[src/rtl/sort_engine.sv]
// sort_engine: N-element odd-even transposition sorter, one compare-exchange
// phase per clock, valid/ready on both sides, signed/unsigned and
// ascending/descending modes, optional early exit and a swap counter.
module sort_engine #(
    parameter  int unsigned WIDTH      = 32,
    parameter  int unsigned N          = 8,
    parameter  int unsigned EARLY_EXIT = 1,
    localparam int unsigned CW         = $clog2(N * N / 2 + 1)
) (
    input  logic                 clk,
    input  logic                 rst,
    input  logic                 in_valid,
    output logic                 in_ready,
    input  logic [N*WIDTH-1:0]   in_data,
    input  logic                 signed_mode,
    input  logic                 descending,
    output logic                 out_valid,
    input  logic                 out_ready,
    output logic [N*WIDTH-1:0]   out_data,
    output logic [CW-1:0]        swap_count
);

    localparam int unsigned PW = $clog2(N);

    typedef enum logic [1:0] {
        ST_IDLE,
        ST_SORT,
        ST_DONE
    } state_t;

    state_t                    state_q;
    logic [N-1:0][WIDTH-1:0]   vec_q;
    logic [N-1:0][WIDTH-1:0]   vec_d;
    logic                      signed_q;
    logic                      desc_q;
    logic [PW-1:0]             phase_q;
    logic                      prev_zero_q;
    logic [CW-1:0]             swaps_d;
    logic [CW-1:0]             swap_count_q;
    logic                      out_valid_q;
    logic [N*WIDTH-1:0]        out_data_q;

    logic                      accept;
    logic                      phase_last;
    logic                      phase_zero;
    logic                      finish;

    // Strict greater-than under the latched signedness.
    function automatic logic gt(input logic [WIDTH-1:0] a,
                                input logic [WIDTH-1:0] b,
                                input logic             sgn);
        if (sgn) begin
            return $signed(a) > $signed(b);
        end
        return a > b;
    endfunction

    // One compare-exchange phase over the pairs selected by the phase parity.
    always_comb begin
        vec_d   = vec_q;
        swaps_d = '0;
        for (int i = 0; i < int'(N) - 1; i++) begin
            if (1'(i) == phase_q[0]) begin
                if (desc_q ? gt(vec_q[i+1], vec_q[i], signed_q)
                           : gt(vec_q[i], vec_q[i+1], signed_q)) begin
                    vec_d[i]   = vec_q[i+1];
                    vec_d[i+1] = vec_q[i];
                    swaps_d    = swaps_d + CW'(1);
                end
            end
        end
    end

    // Handshake and termination decisions.
    always_comb begin
        in_ready   = (state_q == ST_IDLE) || ((state_q == ST_DONE) && out_ready);
        accept     = in_valid && in_ready;
        phase_last = (phase_q == PW'(N - 1));
        phase_zero = (swaps_d == '0);
        finish     = phase_last ||
                     ((EARLY_EXIT != 0) && (phase_q != '0) && prev_zero_q && phase_zero);
    end

    // Sequencer: accept, step phases, present the result until it is taken.
    always_ff @(posedge clk or negedge rst) begin
        if (!rst) begin
            state_q      <= ST_IDLE;
            vec_q        <= '0;
            signed_q     <= 1'b0;
            desc_q       <= 1'b0;
            phase_q      <= '0;
            prev_zero_q  <= 1'b0;
            swap_count_q <= '0;
            out_valid_q  <= 1'b0;
            out_data_q   <= '0;
        end else if (accept) begin
            // Covers IDLE and the back-to-back case out of DONE.
            state_q      <= ST_SORT;
            vec_q        <= in_data;
            signed_q     <= signed_mode;
            desc_q       <= descending;
            phase_q      <= '0;
            prev_zero_q  <= 1'b0;
            swap_count_q <= '0;
            out_valid_q  <= 1'b0;
        end else begin
            unique case (state_q)
                ST_SORT: begin
                    vec_q        <= vec_d;
                    swap_count_q <= swap_count_q + swaps_d;
                    prev_zero_q  <= phase_zero;
                    phase_q      <= phase_q + PW'(1);
                    if (finish) begin
                        state_q     <= ST_DONE;
                        out_valid_q <= 1'b1;
                        out_data_q  <= vec_d;
                    end
                end
                ST_DONE: begin
                    if (out_ready) begin
                        state_q     <= ST_IDLE;
                        out_valid_q <= 1'b0;
                    end
                end
                default: begin
                    state_q <= state_q;
                end
            endcase
        end
    end

    assign out_valid  = out_valid_q;
    assign out_data   = out_data_q;
    assign swap_count = swap_count_q;

endmodule

[config.mk]
export PLATFORM = ihp-sg13g2
export DESIGN_NAME = sort_engine
export DESIGN_NICKNAME = d
export VERILOG_FILES = /design/src/rtl/sort_engine.sv
export SDC_FILE = /design/constraint.sdc
export NUM_CORES = 2
export LEC_CHECK = 0
export BUFFER_PORTS_ARGS = -buffer_cell sg13g2_buf_2
export CAP_MARGIN = 40
export CORE_ASPECT_RATIO = 0.9
export CORE_MARGIN = 35
export CORE_UTILIZATION = 55
export CTS_BUF_LIST = sg13g2_buf_4
export CTS_CLUSTER_DIAMETER = 60
export DETAILED_ROUTE_END_ITERATION = 10
export PLACE_DENSITY = 0.88
export REMOVE_ABC_BUFFERS = 1
export SYNTH_ARGS = -nofsm -noshare
export SYNTH_HDL_FRONTEND = slang
export SYNTH_SLANG_ARGS = --single-unit
[constraint.sdc]
create_clock -name clk -period 3.75 [get_ports clk]
set_input_delay 0.75 -clock clk [delete_from_list [all_inputs] [get_ports clk]]
set_output_delay 0.75 -clock clk [all_outputs]
set_load 0.05 [all_outputs]
# Yosys cells after proc, flatten, opt, wreduce, memory -nomap -nowiden
# Index checks and enable logic that the tools add are counted.
# Widths: inputs -> output; s select.
[word_totals]
regBits = 527
latch_bits = 0
ram_bits = 0
mem_bits_ro = 0
mem_count = 0
[op_classes]
add_sub_neg = 8
multipliers = 0
div_mod_pow = 0
order_cmp = 28
eq_ne = 5
n_shift = 0
mux = 96
bitwise = 1
reduce_logical = 13
[ops]
columns = ["op", "n"]
rows = [
  ["$gt 32x32->1", 28],
  ["$mux 64", 14],
  ["$mux 256", 2],
  ["$mux 6", 15],
  ["$mux 1", 58],
  ["$add 6x1->6 const B", 6],
  ["$add 6x6->6", 1],
  ["$logic_not 6->1", 1],
  ["$mux 2", 3],
  ["$mux 3", 2],
  ["$ne 3x3->1 const B", 2],
  ["$reduce_and 3->1", 2],
  ["$reduce_bool 3->1", 2],
  ["$logic_and 1x1->1", 4],
  ["$pmux 2 s2", 1],
  ["$add 3x1->3 const B", 1],
  ["$eq 3x3->1 const B", 1],
  ["$eq 2x1->1 const B", 1],
  ["$eq 2x2->1 const B", 1],
  ["$logic_not 2->1", 1],
  ["$logic_or 1x1->1", 2],
  ["$pmux 1 s2", 1],
  ["$reduce_bool 2->1", 1],
  ["$not 1->1", 1],
]

# Logic depth before layout (Yosys ltp)
[depth]
ltp_word = 31
depth_mapped = 26
ltp_nobuf = 15

# Least setup slack after synthesis
# Ideal clock, no wire load.
[synth_path]
path_type = "register -> register"
from = "register vec_q[245] (netlist bit)"
to = "register out_data_q[0] (netlist: out_data[0])"
setup_time_ps = 123
arrival_time_ps = 2976
required_time_ps = 3627
setup_slack_ps = 650
path_stages_with_launch = 26
path_buffers = 10
period_less_slack_ps = 3100
cell_sequence = "dfrbpq_1 > buf_4 > xnor2_1 > nand4_1 > or4_1 > buf_2 > or4_1 > a21o_1 > and4_1 > buf_2 > or4_1 > buf_2 > and3_2 > buf_4 > nor4_2 > or4_1 > mux2_1 > buf_4 > a221oi_1 > buf_4 > a21oi_2 > a21oi_2 > buf_8 > buf_16 > buf_16 > mux2_1"
[synth_via]
elab_chain_cells = 11
[synth_rtl]
columns = ["element", "line", "rtl"]
rows = [
  ["from (decl)", "32", "logic [N-1:0][WIDTH-1:0] vec_q;"],
  ["from (signal assigned)", "99", "vec_q <= in_data;"],
  ["from (signal assigned)", "109", "vec_q <= vec_d;"],
  ["$gt 32x32->1", "53", "return $signed(a) > $signed(b);"],
  ["$mux 1", "52", "if (sgn) begin"],
  ["$mux 1", "55", "return a > b;"],
  ["$mux 1", "63", "if (1'(i) == phase_q[0]) begin"],
  ["$mux 1 (*)", "64", "if (desc_q ? gt(vec_q[i+1], vec_q[i], signed_q)"],
  ["$mux 6 (*)", "64", ""],
  ["$mux 6 (*)", "63", ""],
  ["$logic_not 6->1 (*)", "79", "phase_zero = (swaps_d == '0);"],
  ["$logic_and 1x1->1 (*)", "81", "((EARLY_EXIT != 0) && (phase_q != '0) && prev_zero_q && phase_zero);"],
  ["$logic_or 1x1->1 (*)", "80", "finish = phase_last ||"],
  ["$reduce_and 3->1 (no line) (*)", "n/a", ""],
  ["to (signal assigned)", "116", "out_data_q <= vec_d;"],
  ["to (decl)", "41", "logic [N*WIDTH-1:0] out_data_q;"],
]
# Mark *: on every way between the ends. The rest lies on a longest branch, timed or not. The select of a mux whose other input is x is not followed.
# A chain may end at the register's enable or synchronous reset.

# Worst setup path in the final report
[layout_path]
from = "register vec_q[86] (netlist bit)"
to = "register out_data_q[222] (netlist: out_data[222])"
[layout_via]
elab_chain_cells = 26
[layout_rtl]
columns = ["element", "line", "rtl"]
rows = [
  ["$gt 32x32->1", "53", ""],
  ["$mux 1", "52", ""],
  ["$mux 1", "55", ""],
  ["$mux 1", "63", ""],
  ["$mux 1", "64", ""],
  ["$mux 6", "64", ""],
  ["$mux 6", "63", ""],
  ["$add 6x1->6", "68", "swaps_d = swaps_d + CW'(1);"],
  ["[... 10 more ...]", "n/a", ""],
  ["$mux 6 (*)", "63", ""],
  ["$add 6x1->6", "68", ""],
  ["$mux 6", "64", ""],
  ["$mux 6 (*)", "63", ""],
  ["$logic_not 6->1 (*)", "79", ""],
  ["$logic_and 1x1->1 (*)", "81", ""],
  ["$logic_or 1x1->1 (*)", "80", ""],
  ["$reduce_and 3->1 (no line) (*)", "n/a", ""],
]
# Marked as above.

==> run metrics <==
total gr overflow 0; final setup fails 0; hold path endpoint out_data[48]; Setup TNS 0 ns; final slew viol count 0; crit-path cells buf_1 -> xor2_1 -> nor4_1 -> nand3_1 -> or4_1 -> nand3b_1 -> a21oi_1 -> or3_1 -> o21ai_1 -> nand2_1 -> nand2_1 -> mux2_1 -> a221oi_1 -> buf_2 -> a21oi_2 -> a21oi_2 -> buf_2 -> buf_8 -> buf_8 -> buf_2 -> mux2_1; Post-Layout Cell Count 5,589; Hold Crit Class reg -> reg; FF-to-FF Start vec_q[86]; worst r2r path cells 21; die area 182,400 um2; worst hold stages 2; post-route ant nets 0; Critical Path RT 4.18 ns; Critical Path Fanout Max 8; clock sink total 526; CP Capture Type flip-flop; maximum clock insertion buffer count 3; DR iter-0 viols 3,445; Synth top area share 36.77%; max-fanout violation count 1; nets@finish 5,821; period utilization 99.66%; initial core utilization 56.07%; fmax 267.6 MHz; slowest stage cell, crit path nand3_1; dpl hpwl 169,100 um; Synth warnings 1; fraction of layout cells with a size suffix above 1 13.83%; first-pass GRT wire length 288,700 um; ys flop type dfrbpq_1; synthesis-stage register bit count 526; Fillers 6,581; Synth cell types 39; final hold vios 0; sequential area share after synthesis 36.77%; 1st-pass router iterations 5; Reg2Reg Setup Slack 0.01 ns; DP Cell Count 5,440; Startpoint Class flip-flop; slew margin rel. 71.01%; post-layout util 60.94%; via count 38,750; row count 88; drt drc 0; largest net degree at the start of global routing 17; Inserted Diodes 0; root buffer cell buf_4; detailed-route wire length 204,100 um; core area 125,000 um2; vias in the first global route 36,580; synthesized area per cell 14.47 um2; worst slew pin tran 0.7269 ns; Tmin final 3.737 ns; critical path type reg -> reg; CTS tree built; DR vias/cell 6.934; CTS buffer count 96; Worst EP arrival 4.16 ns; violated checks fanout limit; drt wl/cell 36.53 um; Worst Hold Launch out_data[48]; die span in x 446.3 um; Netlist Area Pre-Place 70,100 um2; worst skew pair latency 0.55 ns; clk_skew 0.03244 ns; top cells by area, synth dfrbpq_1, mux2_1, nand2_1; Design Area, Final 76,190 um2; GRT Total Usage 13.86%; most frequent cells in the layout nand2_1, buf_1, buf_2, dfrbpq_1, mux2_1; Tapcell Cnt 0; hold-fix buffer count after cts 0; R2R Path End out_data[222]; initial antenna violation count 0; run status complete, but fails checks; Max-Cap Viols 0; crit-path most repeated cell buf_2; I/O Buffers 525; Post-DP Area 74,200 um2; Final GP Congestion 0.5936; largest area contributor in the netlist dfrbpq_1; Area Overhead vs Synth 8.697%; Crit path largest cell delay 0.40 ns; die height 408.7 um; clock-pin slew of the registers on the worst-case setup and hold paths 0.05 ns; io pins 526; commonest non-fill, non-tap cell in the layout nand2_1; H-tree levels 4; synthesized instance count 4,844
==> cell usage after synthesis, drive strengths merged, types with 19 or more instances <==
library cell,n
nand2,808
a21o,33
nand3,56
nand4,47
nor3,88
dfrbpq,526
nand3b,23
a21oi,242
or4,19
a22oi,275
buf,598
mux2,491
o21ai,460
nor2,279
nor4,58
a221oi,75
nand2b,205
inv,178
xor2,82
xnor2,53
and2,29
nor2b,156
==> kinds of logic (layout without fill, tap and decap cells) <==
family	after synthesis	after routing	synth area share, %
and+or+nand+nor	1831	1831	21.93
AOI/OAI and AO/OA	1085	1085	15.51
buffers and inverters	776	1521	10.28
DFF	526	526	36.77
muxes	491	491	12.72
xor gates and xnor gates	135	135	2.796
==> routing by layer <==
| layer | global-route usage, % | vias up | wire (um) |
|---|---|---|---|
| Metal5 | 0.1435 | - | 984 |
| Metal4 | 1.056 | 61 | 16550 |
| Metal3 | 24.22 | 2326 | 98670 |
| Metal2 | 30.61 | 17990 | 87940 |
| Metal1 | - | 18370 | - |
==> worst max path at each step <==
stage               startpoint            end  slack [ns]
floorplan           vec_q[211]    out_data[0]       -6.42
global placement     vec_q[82]    out_data[4]       0.002
detailed placement   vec_q[54]   out_data[66]       -0.08
CTS                  vec_q[44]   out_data[93]        0.06
global route        vec_q[185]  out_data[181]       -0.02
finish               vec_q[86]  out_data[222]        0.01
==> state kept, by name, indices dropped and copies added, names as in the netlist <==
register and cells:
signed_q 1, vec_q 256, swap_count 6, state_q 2, prev_zero_q 1, phase_q 3
out_data 256, desc_q 1
==> metrics by stage <==
| stage | setup WS [ns] | hold slack [ns] |
|---|---|---|
| 2_1_floorplan | -6.418 | 0.2759 |
| 3_3_place_gp | 0.002298 | 0.2861 |
| 3_5_place_dp | -0.07649 | 0.2893 |
| 4_1_cts | 0.05504 | 0.3048 |
| 5_1_grt | -0.01939 | 0.2196 |
| 6_report | 0.01277 | 0.3055 |
==> critical path: cells and delay by family, from the launching register on <==
family	cells	cell delay, ns
flops	1	0.29
simple gates	7	1.58
xor+xnor	1	0.08
mux	2	0.32
compound gates	5	0.62
buf+inv	6	0.75
==> timing repair <==
item	in CTS	in global routing
setup buffers	8	13
pin swaps	4	10
gates resized for setup	2	18
endpoints found under the setup margin	22	265
==> final cells by class <==
type	instances	area, um2	area share (%)
Inverter	178	985.2	1.293
Multi-Input combinational cell	3542	37180	48.80
Clock buffer	97	1408	1.848
Sequential cell	526	25780	33.83
Clock inverter	31	315.7	0.4144
Timing Repair Buffer	1215	10530	13.82
Power is not shown: default switching activity piles up to over one toggle a cycle in this logic, so the estimate is an artifact.
